**config.mk**
```make
export PLATFORM = asap7
export DESIGN_NAME = add_sched
export DESIGN_NICKNAME = d
export VERILOG_FILES = /design/src/rtl/add_sched.sv
export SDC_FILE = /design/constraint.sdc
export NUM_CORES = 1
export LEC_CHECK = 0
export BUFFER_PORTS_ARGS = -buffer_cell BUFx2_ASAP7_75t_R
export CAP_MARGIN = 0
export CORE_ASPECT_RATIO = 0.5
export CORE_MARGIN = 0.75
export CORE_UTILIZATION = 50
export CORNER = TC
export DETAILED_ROUTE_END_ITERATION = 8
export GPL_TIMING_DRIVEN = 0
export PLACE_DENSITY = 0.74
export RECOVER_POWER = 100
export SYNTH_ARGS = -nofsm -noshare
export SYNTH_HDL_FRONTEND = slang
export SYNTH_SLANG_ARGS = --single-unit
```
**constraint.sdc**
```tcl
# times in ps, capacitances in fF
create_clock -name clk -period 1133 [get_ports clk]
set_clock_uncertainty 10 [all_clocks]
set_input_delay 56.65 -clock clk [delete_from_list [all_inputs] [get_ports clk]]
set_output_delay 56.65 -clock clk [all_outputs]
set_load 1 [all_outputs]
```
**src/rtl/add_sched.sv**
```systemverilog
// ---------------------------------------------------------------------------
// add_sched -- two-requester scheduler sharing one 4-bit nibble adder
//
// Purpose:
//   Accepts WIDTH-bit operand pairs from two requesters (round-robin on
//   ties), adds them one nibble per cycle (LSB nibble first) through a single
//   4-bit adder with a carry register, and returns the sum on one result
//   channel tagged with the requester ID.
//
// Ports:
//   clk, rst                  clock, synchronous active-high reset
//   req0_valid/ready/a/b      requester 0 operand channel
//   req1_valid/ready/a/b      requester 1 operand channel
//   res_valid/ready           result handshake
//   res_sum, res_cout, res_id result sum, carry out of MSB nibble, requester ID
//
// Build option:
//   ADD_SCHED_SAT_EN  when defined, a result with final carry=1 presents
//                     res_sum as all ones (saturating add); res_cout still 1.
// ---------------------------------------------------------------------------
module add_sched #(
    parameter int WIDTH = 16
) (
    input  logic             clk,
    input  logic             rst,
    input  logic             req0_valid,
    output logic             req0_ready,
    input  logic [WIDTH-1:0] req0_a,
    input  logic [WIDTH-1:0] req0_b,
    input  logic             req1_valid,
    output logic             req1_ready,
    input  logic [WIDTH-1:0] req1_a,
    input  logic [WIDTH-1:0] req1_b,
    output logic             res_valid,
    input  logic             res_ready,
    output logic [WIDTH-1:0] res_sum,
    output logic             res_cout,
    output logic             res_id
);

    localparam int NIB   = WIDTH / 4;
    localparam int IDX_W = (NIB > 1) ? $clog2(NIB) : 1;

    typedef enum logic [1:0] {
        S_IDLE,
        S_ADD,
        S_DONE
    } state_t;

    state_t             state_q, state_d;
    logic               last_q, last_d;
    logic               id_q, id_d;
    logic [WIDTH-1:0]   a_q, a_d;
    logic [WIDTH-1:0]   b_q, b_d;
    logic [WIDTH-1:0]   sum_q, sum_d;
    logic               carry_q, carry_d;
    logic [IDX_W-1:0]   idx_q, idx_d;

    logic               gnt_any;
    logic               gnt_id;
    logic [3:0]         nib_a;
    logic [3:0]         nib_b;
    logic [4:0]         nib_res;
    logic               add_step;

    // Round-robin grant: on a tie the requester that was not served last wins.
    assign gnt_any = req0_valid | req1_valid;
    assign gnt_id  = req0_valid ? (req1_valid ? ~last_q : 1'b0) : 1'b1;

    // The single shared nibble adder.
    assign nib_a    = a_q[idx_q*4 +: 4];
    assign nib_b    = b_q[idx_q*4 +: 4];
    assign nib_res  = {1'b0, nib_a} + {1'b0, nib_b} + {4'b0000, carry_q};
    assign add_step = (state_q == S_ADD);

    // Each sum nibble is written exactly once per operation, in its own step.
    generate
        for (genvar gi = 0; gi < NIB; gi++) begin : g_sum_nib
            assign sum_d[gi*4 +: 4] =
                (add_step && (idx_q == IDX_W'(gi))) ? nib_res[3:0]
                                                    : sum_q[gi*4 +: 4];
        end
    endgenerate

    always_comb begin
        state_d    = state_q;
        last_d     = last_q;
        id_d       = id_q;
        a_d        = a_q;
        b_d        = b_q;
        carry_d    = carry_q;
        idx_d      = idx_q;
        req0_ready = 1'b0;
        req1_ready = 1'b0;

        unique case (state_q)
            S_IDLE: begin
                if (gnt_any) begin
                    req0_ready = ~gnt_id;
                    req1_ready = gnt_id;
                    a_d        = gnt_id ? req1_a : req0_a;
                    b_d        = gnt_id ? req1_b : req0_b;
                    id_d       = gnt_id;
                    last_d     = gnt_id;
                    carry_d    = 1'b0;
                    idx_d      = '0;
                    state_d    = S_ADD;
                end
            end
            S_ADD: begin
                carry_d = nib_res[4];
                idx_d   = idx_q + IDX_W'(1);
                if (idx_q == IDX_W'(NIB - 1)) begin
                    state_d = S_DONE;
                end
            end
            S_DONE: begin
                if (res_ready) begin
                    state_d = S_IDLE;
                end
            end
            default: state_d = S_IDLE;
        endcase
    end

    always_ff @(posedge clk) begin
        if (rst) begin
            state_q <= S_IDLE;
            last_q  <= 1'b1;
            id_q    <= 1'b0;
            a_q     <= '0;
            b_q     <= '0;
            sum_q   <= '0;
            carry_q <= 1'b0;
            idx_q   <= '0;
        end else begin
            state_q <= state_d;
            last_q  <= last_d;
            id_q    <= id_d;
            a_q     <= a_d;
            b_q     <= b_d;
            sum_q   <= sum_d;
            carry_q <= carry_d;
            idx_q   <= idx_d;
        end
    end

    // After the last ADD step the carry register holds the MSB-nibble carry.
    assign res_valid = (state_q == S_DONE);
    assign res_cout  = carry_q;
    assign res_id    = id_q;

`ifdef ADD_SCHED_SAT_EN
    assign res_sum = ((state_q == S_DONE) && carry_q) ? {WIDTH{1'b1}} : sum_q;
`else
    assign res_sum = sum_q;
`endif

endmodule

```
-- Word level (Yosys, flattened, before mapping)
Cells that the tools add are included.
- bits in registers: 55
- bits in latches: 0
- memory bits (writable): 0
- ROM bits: 0
- output and inout bits: 21
- word-level logic and storage cells: 53
- memories kept: 0
- $add $sub $neg: 3
- $mul: 0
- divide/modulo/power cells: 0
- $lt $le $gt $ge: 0
- equality and inequality tests: 8
- shift-type cells: 2
- muxes and demuxes: 16
- bitwise operators: 3
- reductions and logical operators: 10
- operator list (cell ; number):
    16-bit two-way mux ; 2
    16-bit by 5-bit indexed part select with 4-bit output ; 2
    2-bit two-way mux ; 4
    1-bit two-way mux ; 7
    2-bit == test (second input constant) ; 3
    2-bit one-hot mux with 3 select lines ; 1
    4-bit by 4-bit adder with 5-bit output ; 1
    5-bit by 1-bit adder with 5-bit output ; 1
    2-bit by 1-bit == test with 1-bit output (second input constant) ; 2
    1-bit logical AND ; 4
    2-bit zero test ; 2
    2-bit by 1-bit inequality test with 1-bit output (second input constant) ; 2
    2-bit one-hot mux with 2 select lines ; 1
    2-bit AND reduction ; 2
    3-bit AND reduction ; 1
    2-bit by 1-bit adder with 2-bit output (second input constant) ; 1
    2-bit inequality test (second input constant) ; 1
    1-bit NOT ; 2
    1-bit one-hot mux with 2 select lines ; 1
    2-bit nonzero test ; 1
    1-bit bitwise OR ; 1

-- Logic depth before layout (Yosys ltp)
Gate-level depths: netlist of run 1.
- depth after elaboration: 6
- gate-level depth with buffers: 12

-- Least setup slack after synthesis of run 1
No wires, ideal clock.
- kind: register to register
- start: register idx_q[0]
- end: register sum_q[15], in the netlist res_sum[15]
- library setup time: 20.0 ps
- data arrival time: 358.7 ps
- data required time: 1103.0 ps
- setup slack: 744.2 ps
- cell stages (with the launch flop): 13
- path buffers: 3
- period minus slack after synthesis: 388.8 ps
- cell sequence: DFFHQNx1 BUFx6f BUFx12f BUFx2 OR2x2 OAI21x1 AO21x1 FAx1 INVx1 OR3x1 AND4x2 OA21x2 OA31x2
- longest elaborated chain between the ends: 3
- elaborated cells on any way between the ends: 6
- classes of those cells: add/sub: 2; eq/ne: 1; shift: 2; reduce/logical: 1
- RTL lines (element ; RTL line ; source):
    from (decl) ; 57 ; logic [IDX_W-1:0] idx_q, idx_d;
    from (signal assigned) ; 144 ; idx_q <= idx_d;
    16-bit by 5-bit indexed part select with 4-bit output, on equally long branches ; 71, 72 ;
    4-bit by 4-bit adder with 5-bit output ; 73 ; assign nib_res = {1'b0, nib_a} + {1'b0, nib_b} + {4'b0000, carry_q};
    5-bit by 1-bit adder with 5-bit output ; 73 ;
    to (signal assigned) ; 142 ; sum_q <= sum_d;
    to (decl) ; 55 ; logic [WIDTH-1:0] sum_q, sum_d;
Several ways; a longest one is shown, not always the timed one.
A chain may end at the register's enable or synchronous reset.

-- Final worst setup path of run 1
Same ends and word-level chain as after synthesis.

==> impl_metrics.env, run 1 <==
export IMPL_grt_pass1_wl_mm=1.47
export IMPL_fin_crit_ps=473
export IMPL_syn_num_nets=441
export IMPL_slew_headroom_pct=69.3
export IMPL_use_m2_pct=22.4
export IMPL_p_per_area_nw_per_um2=2700
export IMPL_gr_usage_m3_pct=16.7
export IMPL_hold_violations=0
export IMPL_initial_core_util_pct=52.0
export IMPL_post_route_util_pct=61.6
export IMPL_seqCellArea_sq_um=16.0
export IMPL_cts_hold_buf=0
export IMPL_synth_warnings=1
export IMPL_io_buffers=88
export IMPL_layout_cells_non_filler=514
export IMPL_viasPerCell=6.65
export IMPL_grt_max_degree=16
export IMPL_post_place_ws_ps=716
export IMPL_synth_most_common_cell="NAND2x1"
export IMPL_yosys_area_top_type="DFFHQNx1"
export IMPL_cpPeakStageDelay_ps=54
export IMPL_design_area_sq_um=53.6
export IMPL_seq_area_frac_synth_pct=35.4
export IMPL_syn_area_sq_um=45.3
export IMPL_placed_area_sq_um=53.1
export IMPL_post_cts_resized=0
export IMPL_placed_cells=506
export IMPL_drv_slew=0
export IMPL_pin_count=90
export IMPL_cts_setup_buffers=0
export IMPL_worst_pin_slew_ps=98.3
export IMPL_first_global_vias=3410
export IMPL_grt_overflow=0
export IMPL_top_usage_layer="M2"
export IMPL_max_clock_freq_mhz=2110
export IMPL_multiInputGateArea_sq_um=25.1
export IMPL_synthCells=370
export IMPL_timing_final_ws_setup_ps=660
export IMPL_critPathCaptureType="flop"
export IMPL_fin_setup_tns_ps=0
export IMPL_synth_ff_type="DFFHQNx1"
export IMPL_max_cap_violations=0
export IMPL_finalPower_mw=0.145
export IMPL_p_leak_nw=46.1
export IMPL_synth_top_cell_area_share_pct=35.4
export IMPL_path_max_fanout=10
export IMPL_wl_microns=885
export IMPL_drtAntennaViolNets=0
export IMPL_crit_family="buffers and inverters"
export IMPL_coreArea_sq_um=87.1
export IMPL_cts_num_sinks=55
export IMPL_grt_usage_pct=9.15
export IMPL_root_buffer="BUFx4"
export IMPL_worst_path_buf_inv=5
export IMPL_clk_latency_ps=59
export IMPL_wl_per_cell_microns=1.72
export IMPL_die_w_microns=15.0
export IMPL_nFillCells=521
export IMPL_whs_ps=8.79
export IMPL_htreeDepth=2
export IMPL_crit_path_start_kind="flop"
export IMPL_synth_cell_type_count=28
export IMPL_cts_tree="done"
export IMPL_drtPass1Iterations=4
export IMPL_status="finished clean"
export IMPL_dieArea_sq_um=123
export IMPL_final_layout_size_suffix_gt1_share_pct=49.1
export IMPL_area_growth_pct=18.4
export IMPL_cts_max_path_buffers=2
export IMPL_period_share_pct=41.8
export IMPL_ys_ff_latch=55
export IMPL_cp_required_ps=1171
export IMPL_clk_pin_slew_ps=30
export IMPL_die_h_microns=8.23
export IMPL_diodes=0
export IMPL_cts_buffers=5
export IMPL_hpwl_microns=698
export IMPL_initialDrtViolationCount=53
export IMPL_criticalPathCategory="reg2reg"
export IMPL_async_flop_share_pct=0
export IMPL_cp_slowest_cell="DFFHQNx1"
export IMPL_drc=0
export IMPL_grtUsagem4_pct=2.80
export IMPL_hold_class="in2reg"
export IMPL_syn_avg_cell_area_sq_um=0.122
export IMPL_finalSetupViolCount=0
export IMPL_cp_cell_sequence="BUFx2, BUFx2, BUFx2, INVx1, OAI21x1, AO21x1, FAx1, INVx1, OR3x1, AND4x1, OA21x2, OA31x2"
export IMPL_ir_drop_mv=0.834
export IMPL_num_vias=3420
export IMPL_worstPathArrival_ps=511
export IMPL_rsz0062_at_grt="false"
export IMPL_rows=24
export IMPL_synth_area_top_cells="DFFHQNx1 35%, OA211x2 14%, NAND2x1 11%, AO21x1 8.3%, AND2x2 6.6%"
export IMPL_yosys_top_cells_count="57 x NAND2x1, 55 x DFFHQNx1, 54 x OA211x2"
export IMPL_worst_path_most_repeated_cell="BUFx2"
export IMPL_nets=536
export IMPL_place_congestion=0.560
worst paths after layout:
kind | depth (start not counted) | slack (ps) | end | startpoint
setup / recovery | 12 | 660 | res_sum[15]$_SDFFE_PP0P_ | idx_q[0]$_SDFFE_PP0P_
hold / removal | 3 | 9 | state_q[1]$_SDFFE_PP0P_ | res_ready
setup reg to reg | 12 | 660 | res_sum[15]$_SDFFE_PP0P_ | idx_q[0]$_SDFFE_PP0P_
hold reg to reg | 1 | 49 | res_id$_SDFFE_PP0P_ | res_id$_SDFFE_PP0P_
sequential cells by signal, summed over array words and instances (netlist names):
signal	flops
b_q	16
idx_q	2
a_q	16
last_q	1
state_q	2
res_cout	1
res_id	1
res_sum	16
cell type report:
class	instances	share of cell area [%]
Buffer	29	4.08
Multi-Input combinational cell	247	46.8
Timing Repair Buffer	88	12.0
Tap cell	48	2.61
Clock buffer	8	1.52
Inverter	39	3.18
Sequential cell	55	29.9
layout by cell type, fill, tap and decap left out, drive strengths merged:
| cell | n |
|---|---|
| OA211 | 54 |
| NAND3 | 1 |
| AND3 | 4 |
| INV | 39 |
| AOI211 | 1 |
| OA31 | 4 |
| FA | 2 |
| BUF | 125 |
| NOR3 | 1 |
| XNOR2 | 3 |
| OAI21 | 3 |
| OR3 | 7 |
| AOI221 | 1 |
| DFFHQN | 55 |
| OA21 | 3 |
| AND4 | 2 |
| OR2 | 6 |
| AND2 | 34 |
| AO21 | 43 |
| AOI21 | 8 |
| NOR2 | 11 |
| NAND2 | 57 |
| OR4 | 2 |
where the power goes:
group	switching, mW	internal, mW	leakage [nW]	total, mW
Clock	0.0178	0.0121	0.938	0.0299
Combinational	0.0231	0.0240	32.8	0.0471
Sequential	0.00374	0.0642	12.4	0.0680
Total	0.0446	0.100	46.1	0.145
worst register-to-register path: stages, from the launching register on:
cell	delay (ps)
DFFHQNx1	54
BUFx2	35
BUFx2	44
BUFx2	43
INVx1	41
OAI21x1	20
AO21x1	31
FAx1	35
INVx1	22
OR3x1	19
AND4x1	43
OA21x2	37
OA31x2	30
cell families after synthesis:
| logic type | share of synthesized area, % |
|---|---|
| adders and majority gates | 0.901 |
| buffers and inverters | 9.23 |
| DFF | 35.4 |
| and+or+nand+nor | 24.9 |
| xor gates and xnor gates | 1.09 |
| AOI/OAI and AO/OA | 28.5 |
layer usage:
metal / routed length [microns] / part of all wire, % / up-vias
M3: 374 / 42 / 181
M5: 40 / 4.5 / 0
M1: - / - / 1424
M4: 74 / 8.4 / 54
M6: 0 / 0 / 0
M2: 396 / 45 / 1761
M7: 0 / 0 / -
No activity file was read; power rests on OpenSTA's default activity.
==> run 2, diff against run 1 <==
Settings changed: CORE_UTILIZATION 50 to 49, PLACE_DENSITY 0.74 to 0.75.
Clock period 1133 ps to 390 ps, I/O delays scaled along.
==> impl_metrics.env, run 2 (synthesis results as in run 1) <==
export IMPL_io_buffers=88
export IMPL_place_congestion=0.557
export IMPL_hold_violations=0
export IMPL_post_cts_resized=0
export IMPL_final_cell_mix="153 x BUFx2, 57 x NAND2x1, 55 x DFFHQNx1"
export IMPL_hold_class="in2reg"
export IMPL_die_h_microns=8.30
export IMPL_cp_cell_sequence="BUFx6f, BUFx12f, NAND2x1, OA211x2, AO21x1, FAx1, INVx1, OR3x1, AND4x1, OA21x2, OA31x2"
export IMPL_area_growth_pct=25.1
export IMPL_wl_microns=914
export IMPL_criticalPathCategory="reg2reg"
export IMPL_htreeDepth=2
export IMPL_clk_pin_slew_ps=28
export IMPL_finalSetupViolCount=0
export IMPL_crit_path_start_kind="flop"
export IMPL_cp_required_ps=428
export IMPL_post_place_ws_ps=-33.0
export IMPL_fin_crit_ps=370
export IMPL_drtAntennaViolNets=0
export IMPL_p_leak_nw=49.5
export IMPL_rsz0062_at_grt="false"
export IMPL_worstPathArrival_ps=408
export IMPL_clk_latency_ps=60
export IMPL_layout_cells_non_filler=551
export IMPL_hpwl_microns=695
export IMPL_ir_drop_mv=2.29
export IMPL_cts_buffers=5
export IMPL_rows=24
export IMPL_grt_overflow=0
export IMPL_wl_per_cell_microns=1.66
export IMPL_path_max_fanout=19
export IMPL_drv_slew=0
export IMPL_first_global_vias=3445
export IMPL_diodes=0
export IMPL_period_share_pct=94.9
export IMPL_drc=0
export IMPL_final_common_cell="BUFx2"
export IMPL_max_cap_violations=0
export IMPL_initialDrtViolationCount=58
export IMPL_p_per_area_nw_per_um2=7660
export IMPL_viasPerCell=6.40
export IMPL_worst_pin_slew_ps=72.2
export IMPL_coreArea_sq_um=87.8
export IMPL_cts_max_path_buffers=2
export IMPL_timing_final_ws_setup_ps=19.8
export IMPL_slew_headroom_pct=77.4
export IMPL_grt_pass1_wl_mm=1.49
export IMPL_grt_max_degree=20
export IMPL_drtPass1Iterations=4
export IMPL_die_w_microns=15.1
export IMPL_pin_count=90
export IMPL_root_buffer="BUFx4"
export IMPL_status="finished clean"
export IMPL_cpPeakStageDelay_ps=57
export IMPL_nets=573
export IMPL_dieArea_sq_um=125
export IMPL_cts_tree="done"
export IMPL_initial_core_util_pct=51.6
export IMPL_critPathCaptureType="flop"
export IMPL_placed_cells=506
export IMPL_grt_usage_pct=9.33
export IMPL_cts_num_sinks=55
export IMPL_cp_slowest_cell="DFFHQNx1"
export IMPL_max_clock_freq_mhz=2700
export IMPL_num_vias=3525
export IMPL_final_layout_size_suffix_gt1_share_pct=53.1
## run 2: cell count changes in the layout (fill, tap and decap cells not counted)
| cell | before | now |
|---|---|---|
| BUFx10 | 0 | 1 |
| BUFx2 | 117 | 153 |
| BUFx6f | 1 | 2 |
| BUFx4f | 2 | 0 |
| INVx3 | 0 | 1 |
| INVx1 | 39 | 38 |
| BUFx12f | 0 | 1 |
## run 2: final timing paths
kind                         startpoint                  endpoint  slack [ps]  cells after the start
setup / recovery  idx_q[0]$_SDFFE_PP0P_  res_sum[15]$_SDFFE_PP0P_          20                     11
hold / removal                      rst  res_sum[15]$_SDFFE_PP0P_           2                      4
setup reg to reg  idx_q[0]$_SDFFE_PP0P_  res_sum[15]$_SDFFE_PP0P_          20                     11
hold reg to reg     res_id$_SDFFE_PP0P_       res_id$_SDFFE_PP0P_          50                      1
## run 2: critical path: cells and delay by family (launching register included)
| family | cells | cell delay (ps) |
|---|---|---|
| buf+inv | 3 | 70 |
| compound gates | 4 | 119 |
| fa+ha+maj | 1 | 26 |
| flops | 1 | 57 |
| simple gates | 3 | 72 |
## run 2: layout make-up
class | count | area (sq um)
sequential | 55 | 16.0
fill | 509 | 31.2
clock buffer | 8 | 0.860
tap | 48 | 1.40
buffer | 28 | 2.38
inverter | 39 | 1.74
timing repair buffer | 126 | 9.19
multi-input combinational | 247 | 25.1
## run 2: what timing repair did
| item | 4_1_cts | 5_1_grt |
|---|---|---|
| setup buffers | 2 | 0 |
| hold buffers | 36 | 0 |
| setup endpoints to repair | 8 | 0 |
| endpoints found under the hold margin | 37 | 0 |
## run 2: through the flow
step / utilization (%) / hold WS [ps] / setup TNS [ps] / cell area [sq um] / power [mW]
global route: 64.5 / 0.378 / 0 / 56.7 / 0.448
finish: 64.5 / 1.87 / 0 / 56.7 / 0.434
floorplan: - / 22.3 / 0 / 45.3 / 0.315
detailed placement: 60.5 / 38.8 / -236 / 53.1 / 0.344
CTS: 64.6 / 1.20 / 0 / 56.7 / 0.436
global placement: 60.5 / 38.3 / -187 / 53.1 / 0.343
## run 2: layer usage
layer / wire length (microns) / vias up / global-route usage, %
M7: 0 / - / 0
M6: 0 / 0 / 0
M5: 36 / 0 / 2.75
M4: 82 / 52 / 3.19
M3: 387 / 195 / 16.9
M2: 408 / 1781 / 22.6
M1: - / 1497 / -
## run 2: power by group
| part | switching, mW | internal (mW) | leakage, nW |
|---|---|---|---|
| sequential | 0.0108 | 0.187 | 12.4 |
| combinational | 0.0696 | 0.0770 | 36.1 |
| clock | 0.0508 | 0.0392 | 1.04 |
| total | 0.131 | 0.303 | 49.5 |
